--- src/rtl/hazard_stall_ctrl.sv ---
// Pipeline sequencing controller: resolves load-use, taken-branch, dmem-wait and
// HI/LO-vs-mult/div hazards into PC / IF-ID / ID-EX enables, flush and bubble.
module hazard_stall_ctrl #(
    parameter int          MD_LATENCY  = 4,
    parameter logic [31:0] NOP_IR      = 32'h80000000,
    parameter int          STALL_CNT_W = 16
) (
    input  logic                   clock,
    input  logic                   reset_n,
    input  logic [31:0]            id_ir,
    input  logic                   ex_mem_read,
    input  logic [4:0]             ex_rt,
    input  logic                   branch_taken,
    input  logic                   dmem_wait,
    input  logic                   md_start,
    output logic                   pc_write,
    output logic                   if_id_write,
    output logic                   if_id_flush,
    output logic                   id_ex_bubble,
    output logic                   md_busy,
    output logic [1:0]             ctrl_state,
    output logic [STALL_CNT_W-1:0] stall_cycles
);

    typedef enum logic [1:0] {
        ST_RUN    = 2'd0,
        ST_LU     = 2'd1,
        ST_MD     = 2'd2,
        ST_FREEZE = 2'd3
    } state_t;

    localparam logic [3:0] MD_LOAD = 4'(MD_LATENCY);

    state_t     state_q;
    state_t     state_d;
    logic [3:0] md_cnt;

    logic [5:0] op;
    logic [5:0] funct;
    logic [4:0] rs;
    logic [4:0] rt;
    logic       is_nop;
    logic       uses_rt;
    logic       hilo_use;
    logic       load_use;
    logic       md_hazard;
    logic       md_busy_int;

    // ID-stage decode and hazard detection
    assign op       = id_ir[31:26];
    assign rs       = id_ir[25:21];
    assign rt       = id_ir[20:16];
    assign funct    = id_ir[5:0];
    assign is_nop   = (id_ir == NOP_IR);
    assign uses_rt  = (op == 6'd0) | (op == 6'd4) | (op == 6'd5) | (op[5:3] == 3'b101);
    assign hilo_use = (op == 6'd0) &
                      ((funct == 6'h10) | (funct == 6'h12) | (funct == 6'h18) |
                       (funct == 6'h19) | (funct == 6'h1A) | (funct == 6'h1B));

    assign md_busy_int = (md_cnt != 4'd0);
    assign load_use    = !is_nop & ex_mem_read & (ex_rt != 5'd0) &
                         ((ex_rt == rs) | (uses_rt & (ex_rt == rt)));
    assign md_hazard   = !is_nop & md_busy_int & hilo_use;

    // Priority resolution; reset forces a safe flushed, non-advancing pipe
    always_comb begin
        pc_write     = 1'b1;
        if_id_write  = 1'b1;
        if_id_flush  = 1'b0;
        id_ex_bubble = 1'b0;
        state_d      = ST_RUN;
        if (!reset_n) begin
            pc_write     = 1'b0;
            if_id_write  = 1'b0;
            if_id_flush  = 1'b1;
            id_ex_bubble = 1'b1;
        end else if (dmem_wait) begin
            pc_write     = 1'b0;
            if_id_write  = 1'b0;
            state_d      = ST_FREEZE;
        end else if (branch_taken) begin
            if_id_flush  = 1'b1;
            id_ex_bubble = 1'b1;
        end else if (load_use || md_hazard) begin
            pc_write     = 1'b0;
            if_id_write  = 1'b0;
            id_ex_bubble = 1'b1;
            state_d      = load_use ? ST_LU : ST_MD;
        end
    end

    assign md_busy    = reset_n & md_busy_int;
    assign ctrl_state = state_q;

    // Registered decision, mult/div countdown and stall statistics
    always_ff @(posedge clock or negedge reset_n) begin
        if (!reset_n) begin
            state_q      <= ST_RUN;
            md_cnt       <= 4'd0;
            stall_cycles <= '0;
        end else begin
            state_q <= state_d;
            if (!dmem_wait) begin
                if (md_start)
                    md_cnt <= MD_LOAD;
                else if (md_busy_int)
                    md_cnt <= md_cnt - 4'd1;
            end
            if (state_d != ST_RUN && stall_cycles != '1)
                stall_cycles <= stall_cycles + 1'b1;
        end
    end

endmodule

--- config.mk ---
export PLATFORM = asap7
export DESIGN_NAME = hazard_stall_ctrl
export DESIGN_NICKNAME = d
export VERILOG_FILES = /design/src/rtl/hazard_stall_ctrl.sv
export SDC_FILE = /design/constraint.sdc
export NUM_CORES = 1
export LEC_CHECK = 0
export ABC_AREA = 0
export BUFFER_PORTS_ARGS = -buffer_cell BUFx2_ASAP7_75t_R
export CELL_PAD_IN_SITES_DETAIL_PLACEMENT = 0
export CELL_PAD_IN_SITES_GLOBAL_PLACEMENT = 1
export CORE_ASPECT_RATIO = 0.6
export CORE_MARGIN = 1
export CORE_UTILIZATION = 42
export CORNER = WC
export CTS_BUF_LIST = BUFx2_ASAP7_75t_R BUFx4_ASAP7_75t_R BUFx8_ASAP7_75t_R
export CTS_CLUSTER_SIZE = 12
export DETAILED_ROUTE_END_ITERATION = 10
export GPL_TIMING_DRIVEN = 0
export PLACE_DENSITY_LB_ADDON = 0.1
export SETUP_SLACK_MARGIN = 50.0
export SYNTH_ARGS = -nofsm -noshare
export SYNTH_HDL_FRONTEND = slang
export SYNTH_SLANG_ARGS = --single-unit
--- constraint.sdc ---
# times in ps, capacitances in fF
create_clock -name clock -period 840 [get_ports clock]
set_input_delay 84 -clock clock [delete_from_list [all_inputs] [get_ports clock]]
set_output_delay 84 -clock clock [all_outputs]
set_load 3 [all_outputs]
==> results by group, run 1 <==
Yosys
  – Syn_area_per_cell: 0.134 um2
  – Yosys reg bits: 22
  – Cells after synthesis: 166
  – Commonest cells in the netlist: 32 x INVx1, 22 x DFFASRHQNx1, 20 x XNOR2x2
  – Synth Flop Type: DFFASRHQNx1
  – Post-synth top area share: 0.374
  – Most area-consuming cells after synthesis: DFFASRHQNx1 37%, XNOR2x2 14%, INVx1 6.3%
  – Top-count cell post-synth: INVx1
  – Ys Warns: 1
  – Fraction of registers with async set/reset: 1.00
  – Netlist cell types: 26
  – Yosys top cell by area: DFFASRHQNx1
  – Mapped cell area: 22.3 um2
  – Seq/Total Area, Yosys: 0.374

Layout
  – Area Overhead vs Synth: 32.0%
  – Non-Filler Instances: 295
  – Final Core Density: 0.584
  – Share of cells above drive strength 1: 0.427
  – Antenna Cells: 0
  – Nets: 299

GRT
  – Vias in the first global route: 1770
  – First-pass GRT wire length: 784 um
  – Tot GR Track Use: 0.0687
  – Global routing usage on M2: 0.174
  – GR Util M4: 0.0247
  – Routing usage on M3: 0.114
  – Total gr overflow: 0
  – GRT busiest layer: M2
  – Largest net degree at the start of global routing: 24

Drt
  – Vias: 1843
  – Routed WL per cell: 1.65 um
  – Drt pass-1 iters: 4
  – Post-Route WL: 486 um
  – DRC violation total after the first TritonRoute iteration: 32
  – Post-DRT Antenna Nets: 0
  – Vias/cell: 6.25
  – DRC violations left: 0

CTS
  – CTS Buf Count: 3
  – Clock Path Buffers: 2
  – CTS tree: done
  – Clock Latency Late Sink: 71 ps
  – Post-CTS Hold Fix Bufs: 0
  – Post-CTS Setup Inserts: 0
  – Root Driver: BUFx2
  – CTS resizes: 0
  – CTS sink count: 22
  – H-tree levels: 1
  – Worst-path clk slew: 59 ps

Run status
  – Status: finished clean

Die
  – Die footprint: 87.3 um2
  – Core Region: 50.4 um2
  – Chip width: 11.4 um
  – Die H: 7.65 um
  – Initial Utilization: 0.442
  – Ports: 66
  – Rows: 20

Worst setup path
  – Critical Path, Cell by Cell: BUFx2, OR4x1, OR5x1, OR4x1, OR5x1, AND4x1, NOR2x1, OA211x2, BUFx2, BUFx2, BUFx2
  – Worst EP arrival: 584 ps
  – CP delay by family, top: simple AND/OR/NAND/NOR gates
  – Critical path type: input port to output pin
  – Crit path largest cell delay: 75 ps
  – Critical path's slowest cell: OR5x1
  – Most common cell on crit path: BUFx2
  – WP data required: 756 ps
  – Crit path launch type: input port
  – CP bufs+invs: 4
  – Kind of end point of the critical path: output pin
  – Largest driver fanout on the critical path: 3

Timing
  – Pins Over Slew Limit: 0
  – Crit path time final: 668 ps
  – Worst slew pin tran: 152 ps
  – Clock skew: 8.63 ps
  – Final setup viols: 0
  – Worst slew margin: 0.525
  – Tcrit/Tclk final: 0.796
  – Setup_tns: 0 ps
  – Final hold vios: 0
  – Fmax: 1.50 GHz
  – RSZ-0062 raised after global routing: no

Placement
  – Hpwl dp: 406 um
  – Post-Place Cells: 291
  – Gpl congestion: 0.497
  – PortBufs: 64

Power and ir drop
  – Tot Pwr: 0.0499 mW
  – Reg power frac: 0.442
  – Leakage power figure: 314 nW
  – Pwr Density: 1690 mW/mm2
  – Sw Ratio: 0.300
  – Net switching power of the design: 0.0150 mW
  – Cell-internal power: 0.0346 mW
  – Worst IR Drop VDD: 0.819 mV
  – Clock share of power: 0.263
  – Logic pwr share: 0.295

Min path
  – Worst hold path type: input port to async pin

Run
  – Max Cap Viol: 0
-- sequential cells by signal, summed over array words and instances (netlist names) --
name and cells:
md_cnt 4, stall_cycles 16, ctrl_state 2
-- cell type report --
class | count | area [um2]
timing repair buffer | 64 | 4.67
fill | 279 | 21.0
multi-input combinational | 103 | 11.9
tie | 22 | 0.962
inverter | 32 | 1.40
clock buffer | 4 | 0.394
tap | 40 | 1.17
sequential | 22 | 8.34
buffer | 8 | 0.656
-- final timing paths --
path / from / end / slack (ps) / cells past startpoint
min: reset_n / stall_cycles[9] / 23 / 1
min reg2reg: stall_cycles[13] / stall_cycles[13] / 87 / 1
max in group asynchronous: reset_n / stall_cycles[3] / 772 / 1
min in group clock: dmem_wait / md_cnt[2] / 37 / 2
max reg2reg: stall_cycles[2] / stall_cycles[4] / 213 / 8
max: id_ir[17] / pc_write / 172 / 11
-- power groups by stage --
| stage | sequential [mW] | clock [mW] | combinational, mW |
|---|---|---|---|
| 5_1_grt | 0.0221 | 0.0141 | 0.0155 |
| 3_3_place_gp | 0.0227 | 0 | 0.0146 |
| 3_5_place_dp | 0.0227 | 0 | 0.0148 |
| 6_report | 0.0220 | 0.0131 | 0.0147 |
| 4_1_cts | 0.0221 | 0.0135 | 0.0148 |
| 2_1_floorplan | 0.0226 | 0 | 0.00950 |
-- worst reg2reg max path: cells and delay by family, from the launching register on --
family	cells	stage delay, ps
and+or+nand+nor	6	420
buffers and inverters	1	43
xor gates and xnor gates	1	18
DFF	1	122
-- routing by layer --
layer / part of all wire / wire (um)
M3: 0.40 / 192
M6: 0 / 0
M5: 0.074 / 36
M4: 0.084 / 41
M2: 0.44 / 215
M7: 0 / 0
-- cells in the final DEF (no fill, tap or decap) --
master	Yosys	final
NAND2x1	3	3
AND4x1	10	10
AO21x1	5	5
TIEHIx1	1	22
AO32x1	1	1
BUFx2	7	74
OR2x2	1	1
OA211x2	4	4
DFFASRHQNx1	22	22
OR4x1	6	6
OR5x1	7	7
NAND3x1	1	1
AND3x1	13	13
BUFx8	0	1
XOR2x2	1	1
OA21x2	3	3
XNOR2x1	2	2
INVx1	32	32
OR3x1	3	3
OAI21x1	5	5
AND2x2	3	3
AO31x2	1	1
AND5x1	3	3
XNOR2x2	20	20
NOR2x1	8	8
BUFx6f	1	1
AOI21x1	3	3
-- per-stage QoR --
| step | hold WS, ps | instance area (um2) | setup slack [ps] |
|---|---|---|---|
| 6_report | 22.8 | 29.5 | 172 |
| 5_1_grt | 25.9 | 29.5 | 158 |
| 4_1_cts | 26.2 | 29.5 | 172 |
| 3_5_place_dp | 89.5 | 29.1 | 172 |
| 3_3_place_gp | 89.1 | 29.1 | 169 |
| 2_1_floorplan | 55.8 | 23.2 | 236 |
-- cell families (layout without fill, tap and decap cells) --
logic type	count (synthesis)	after routing	share of synthesized area
simple gates	58	58	0.254
buf+inv	40	108	0.0921
xor+xnor	23	23	0.167
compound gates	22	22	0.112
flops	22	22	0.374
other cells	1	22	0.00196
Power figures use the tool's default switching activity.
==> inputs of run 2 (changes only) <==
Settings changed: CORE_UTILIZATION 42 to 39.
Clock period 840 ps to 680 ps, I/O delays scaled along.
==> run 2 against run 1 <==
Sequential power up 24%; critical endpoint unchanged; count of clock-buffer cells in the layout decreased by 1; worst hold slack got worse by 18 ps.
==> results by group, run 2 (synthesis results as in run 1) <==
Run status
  – Status: finished clean

Die
  – Die H: 7.86 um
  – Initial Utilization: 0.405
  – Rows: 21
  – Chip width: 11.8 um
  – Core Region: 55.1 um2
  – Die footprint: 92.5 um2
  – Ports: 66

CTS
  – Clock Path Buffers: 2
  – CTS tree: done
  – Worst-path clk slew: 62 ps
  – CTS sink count: 22
  – Clock Latency Late Sink: 73 ps
  – CTS Buf Count: 3
  – Root Driver: BUFx2
  – H-tree levels: 1
  – Post-CTS Hold Fix Bufs: 0

Drt
  – Max layer used: M5
  – DRC violation total after the first TritonRoute iteration: 19
  – Vias/cell: 6.28
  – Routed M2 length: 211 um
  – Routed WL per cell: 1.61 um
  – Post-DRT Antenna Nets: 0
  – WL M3: 192 um
  – Post-Route WL: 489 um
  – Drt pass-1 iters: 5
  – Vias: 1908
  – DRC violations left: 0
  – WL M4: 50 um

Layout
  – Flip-flop count of the largest register after layout: 16
  – Nets: 306
  – Commonest non-fill, non-tap cell in the layout: BUFx2
  – Area Overhead vs Synth: 34.6%
  – Antenna Cells: 0
  – Most flops, register: stall_cycles
  – Non-Filler Instances: 304
  – Share of cells above drive strength 1: 0.447
  – Most frequent cells in the layout: 78 x BUFx2, 32 x INVx1, 22 x DFFASRHQNx1, 22 x TIEHIx1, 20 x XNOR2x2

Worst setup path
  – Critical path type: input port to output pin
  – Critical Path Start: id_ir[17]
  – Crit path largest cell delay: 83 ps
  – R2R cell count: 8
  – Kind of end point of the critical path: output pin
  – WP data required: 612 ps
  – Worst EP arrival: 547 ps
  – Reg2reg start: stall_cycles[1]
  – Critical Path End: pc_write
  – Reg2reg end: stall_cycles[4]
  – Critical Path, Cell by Cell: BUFx2, OR4x1, OR5x1, OR4x1, OR5x1, AND4x2, NOR2x1, OA211x2, BUFx3, BUFx3, BUFx6f
  – Largest driver fanout on the critical path: 3
  – Register-to-register setup slack: 68 ps
  – Crit path launch type: input port
  – Critical path's slowest cell: OR5x1

Timing
  – Crit path time final: 615 ps
  – Tcrit/Tclk final: 0.905
  – Worst slew pin tran: 152 ps
  – RSZ-0062 raised after global routing: yes
  – Clock skew: 8.84 ps
  – Setup_tns: 0 ps
  – Pins Over Slew Limit: 0
  – Post-route setup slack: 64.9 ps
  – Worst slew margin: 0.527
  – Final setup viols: 0
  – Hold slack final: 4.66 ps
  – Final hold vios: 0
  – Fmax: 1.63 GHz

Power and ir drop
  – Net switching power of the design: 0.0191 mW
  – Sw Ratio: 0.323
  – Reg power frac: 0.461
  – Cell-internal power: 0.0396 mW
  – Leakage power figure: 331 nW
  – Clock share of power: 0.228
  – Logic pwr share: 0.311
  – Pwr Density: 1960 mW/mm2
  – Worst IR Drop VDD: 0.884 mV

Placement
  – Gpl congestion: 0.524
  – Post-Place Cells: 293
  – Hpwl dp: 399 um
  – Pre-CTS setup slack: 43.3 ps
  – PortBufs: 64

GRT
  – Tot GR Track Use: 0.0651
  – Total gr overflow: 0
  – Largest net degree at the start of global routing: 24
  – First-pass GRT wire length: 771 um
  – Vias in the first global route: 1706

Min path
  – Worst hold path type: input port to async pin

Run
  – Max Cap Viol: 0
[run 2: cell types whose count changed in the layout (fill, tap and decap cells not counted)]
| cell | previous run | this run |
|---|---|---|
| BUFx2 | 74 | 78 |
| BUFx3 | 0 | 2 |
| BUFx6f | 1 | 2 |
| AND4x1 | 10 | 9 |
| BUFx8 | 1 | 0 |
| AND4x2 | 0 | 1 |
| INVx3 | 0 | 1 |
[run 2: worst max-delay path, delay by kind of cell]
family | cells | cell delay, ps
compound gates | 1 | 41
buf+inv | 4 | 99
simple gates | 6 | 338
[run 2: per-stage QoR]
stage | area [um2] | total power, mW | utilization
global route | 30.0 | 0.0614 | 0.545
floorplan | 23.2 | 0.0396 | -
global placement | 29.1 | 0.0461 | 0.529
finish | 30.0 | 0.0590 | 0.545
detailed placement | 29.1 | 0.0462 | 0.529
CTS | 29.4 | 0.0593 | 0.534
[run 2: timing repair]
item	in CTS	in global routing
setup endpoints to repair	1	11
setup buffers	0	7
pin swaps	1	7
resized for setup	1	4
[run 2: metal layers]
metal / up-vias / track usage
M1: 730 / -
M2: 1001 / 0.161
M3: 129 / 0.111
M4: 48 / 0.0250
M5: 0 / 0.0258
M6: 0 / 0
M7: - / 0
[run 2: power by group through the flow]
stage	sequential [mW]	clock [mW]	combinational (mW)
CTS	0.0272	0.0139	0.0182
floorplan	0.0279	0	0.0117
detailed placement	0.0280	0	0.0181
global placement	0.0280	0	0.0181
finish	0.0272	0.0134	0.0184
global route	0.0273	0.0148	0.0193
[run 2: how the worst min path moves through the flow]
stage	to	startpoint	cells past startpoint	slack (ps)
final	stall_cycles[11]	reset_n	1	5
after global routing	stall_cycles[8]	reset_n	1	6
after CTS	stall_cycles[11]	reset_n	1	7
after detailed placement	stall_cycles[13]	stall_cycles[13]	1	89
after global placement	stall_cycles[13]	stall_cycles[13]	1	89
after floorplan	ctrl_state[0]	reset_n	0	40
[run 2: cell type report]
type | count | area [um2]
inverter | 32 | 1.40
tap | 42 | 1.22
sequential | 22 | 8.34
timing repair buffer | 71 | 5.25
multi-input combinational | 103 | 11.9
clock inverter | 1 | 0.0729
fill | 316 | 25.1
tie | 22 | 0.962
clock buffer | 3 | 0.219
buffer | 8 | 0.685
==> inputs of run 3 (changes only) <==
Settings changed: CORE_ASPECT_RATIO 0.6 to 1.5.
==> run 3 against run 2 <==
Die area is 0.39% lower; first-iteration DRC count up 84%; final cell count up 8.6%; wire length down 2.5%; worst setup slack lost 2.6 ps; clock power grew 23%; design area increased by 2.6%; sequential power about the same.
==> results by group, run 3 (synthesis results as in run 1) <==
Run status
  – Status: finished clean

Worst setup path
  – Critical Path Start: stall_cycles[2]
  – CP bufs+invs: 1
  – Reg2reg start: stall_cycles[2]
  – Critical Path, Cell by Cell: OR5x1, OR4x1, OR5x1, OR5x1, BUFx6f, AND3x1, AND3x1, XNOR2x1
  – Crit path launch type: register
  – Worst EP arrival: 665 ps
  – Critical path type: register to register
  – Reg2reg end: stall_cycles[4]
  – Kind of end point of the critical path: register
  – Most common cell on crit path: OR5x1
  – Largest driver fanout on the critical path: 10
  – WP data required: 728 ps
  – Register-to-register setup slack: 62 ps
  – Critical path's slowest cell: DFFASRHQNx1
  – R2R cell count: 8
  – Crit path largest cell delay: 117 ps
  – CP delay by family, top: simple AND/OR/NAND/NOR gates

Timing
  – Setup_tns: 0 ps
  – Clock skew: 10.0 ps
  – Crit path time final: 618 ps
  – RSZ-0062 raised after global routing: yes
  – Worst slew pin tran: 152 ps
  – Final setup viols: 0
  – Pins Over Slew Limit: 0
  – Worst slew margin: 0.526
  – Post-route setup slack: 62.3 ps
  – Tcrit/Tclk final: 0.908
  – Final hold vios: 0
  – Fmax: 1.62 GHz

Power and ir drop
  – Pwr Density: 2000 mW/mm2
  – Clock share of power: 0.267
  – Net switching power of the design: 0.0186 mW
  – Reg power frac: 0.440
  – Logic pwr share: 0.292
  – Leakage power figure: 329 nW
  – Worst IR Drop VDD: 0.523 mV
  – Sw Ratio: 0.301
  – Cell-internal power: 0.0428 mW

Layout
  – Final Core Density: 0.550
  – Non-Filler Instances: 330
  – Commonest non-fill, non-tap cell in the layout: BUFx2
  – Nets: 306
  – Share of cells above drive strength 1: 0.447
  – Area occupied by multi-input gates: 11.9 um2
  – Antenna Cells: 0
  – Most flops, register: stall_cycles
  – Fill count: 330
  – Sequential cell area: 8.34 um2
  – Area Overhead vs Synth: 38.1%
  – Most frequent cells in the layout: 80 x BUFx2, 32 x INVx1, 22 x DFFASRHQNx1, 22 x TIEHIx1, 20 x XNOR2x2
  – Flip-flop count of the largest register after layout: 16

CTS
  – H-tree levels: 1
  – Root Driver: BUFx2
  – Clock Path Buffers: 2
  – CTS Buf Count: 3
  – CTS tree: done
  – Post-CTS Hold Fix Bufs: 0
  – CTS sink count: 22
  – Clock Latency Late Sink: 73 ps
  – Worst-path clk slew: 63 ps

Die
  – Ports: 66
  – Die H: 11.3 um
  – Initial Utilization: 0.398
  – Core Region: 56.0 um2
  – Die footprint: 92.1 um2
  – Chip width: 8.18 um
  – Rows: 34

Drt
  – DRC violation total after the first TritonRoute iteration: 35
  – Vias/cell: 5.43
  – Routed WL per cell: 1.45 um
  – Post-Route WL: 477 um
  – DRC violations left: 0
  – Post-DRT Antenna Nets: 0
  – Vias: 1792
  – Drt pass-1 iters: 3

Placement
  – Post-Place Cells: 319
  – Pre-CTS setup slack: 46.8 ps
  – PortBufs: 64
  – Hpwl dp: 399 um
  – Gpl congestion: 0.542

GRT
  – Largest net degree at the start of global routing: 24
  – Tot GR Track Use: 0.0645
  – Vias in the first global route: 1850
  – Total gr overflow: 0
  – First-pass GRT wire length: 773 um

Run
  – Max Cap Viol: 0

Min path
  – Worst hold path type: input port to async pin
==> run 3: cell types whose count changed in the layout (fill, tap and decap cells not counted) <==
cell / before / now
BUFx8: 0 / 1
BUFx6f: 2 / 1
BUFx3: 2 / 1
BUFx2: 78 / 80
INVx3: 1 / 0
==> run 3: through the flow <==
stage	hold slack [ps]	power, mW	instance area (um2)
after detailed placement	90.2	0.0461	29.9
after global placement	89.9	0.0461	29.9
after CTS	10.7	0.0622	30.3
final	8.21	0.0618	30.8
after floorplan	39.8	0.0396	23.2
after global routing	12.6	0.0641	30.8
==> run 3: final cells by class <==
cell class,instances,share of cell area
buffer,8,0.0213
clock buffer,4,0.0128
inverter,32,0.0454
multi-input combinational,103,0.386
sequential,22,0.271
tap,68,0.0643
tie,22,0.0312
timing repair buffer,71,0.168
==> run 3: power by group through the flow <==
stage | sequential, mW | combinational [mW] | clock [mW]
finish | 0.0272 | 0.0181 | 0.0165
global route | 0.0273 | 0.0192 | 0.0176
CTS | 0.0272 | 0.0181 | 0.0169
detailed placement | 0.0280 | 0.0181 | 0
global placement | 0.0281 | 0.0180 | 0
floorplan | 0.0279 | 0.0117 | 0
==> run 3: per-layer routing <==
layer  track usage  up-vias  wire [um]
M1               -      732          -
M2           0.111      929        149
M3           0.140      102        245
M4          0.0347       29         55
M5          0.0302        0         27
M6               0        0          0
M7               0        -          0
==> run 3: worst max-delay path by stage <==
stage / end / depth (start not counted) / slack [ps]
detailed placement: pc_write / 11 / 47
CTS: pc_write / 11 / 53
global placement: pc_write / 11 / 47
floorplan: stall_cycles[4] / 8 / 92
finish: stall_cycles[4] / 8 / 62
global route: stall_cycles[4] / 8 / 45
==> run 3: timing repair <==
action                                 4_1_cts  5_1_grt
resized for setup                            1        1
setup buffers                                0        7
setup endpoints to repair                    1       10
endpoints found under the hold margin        0        0
pin swaps                                    0        2
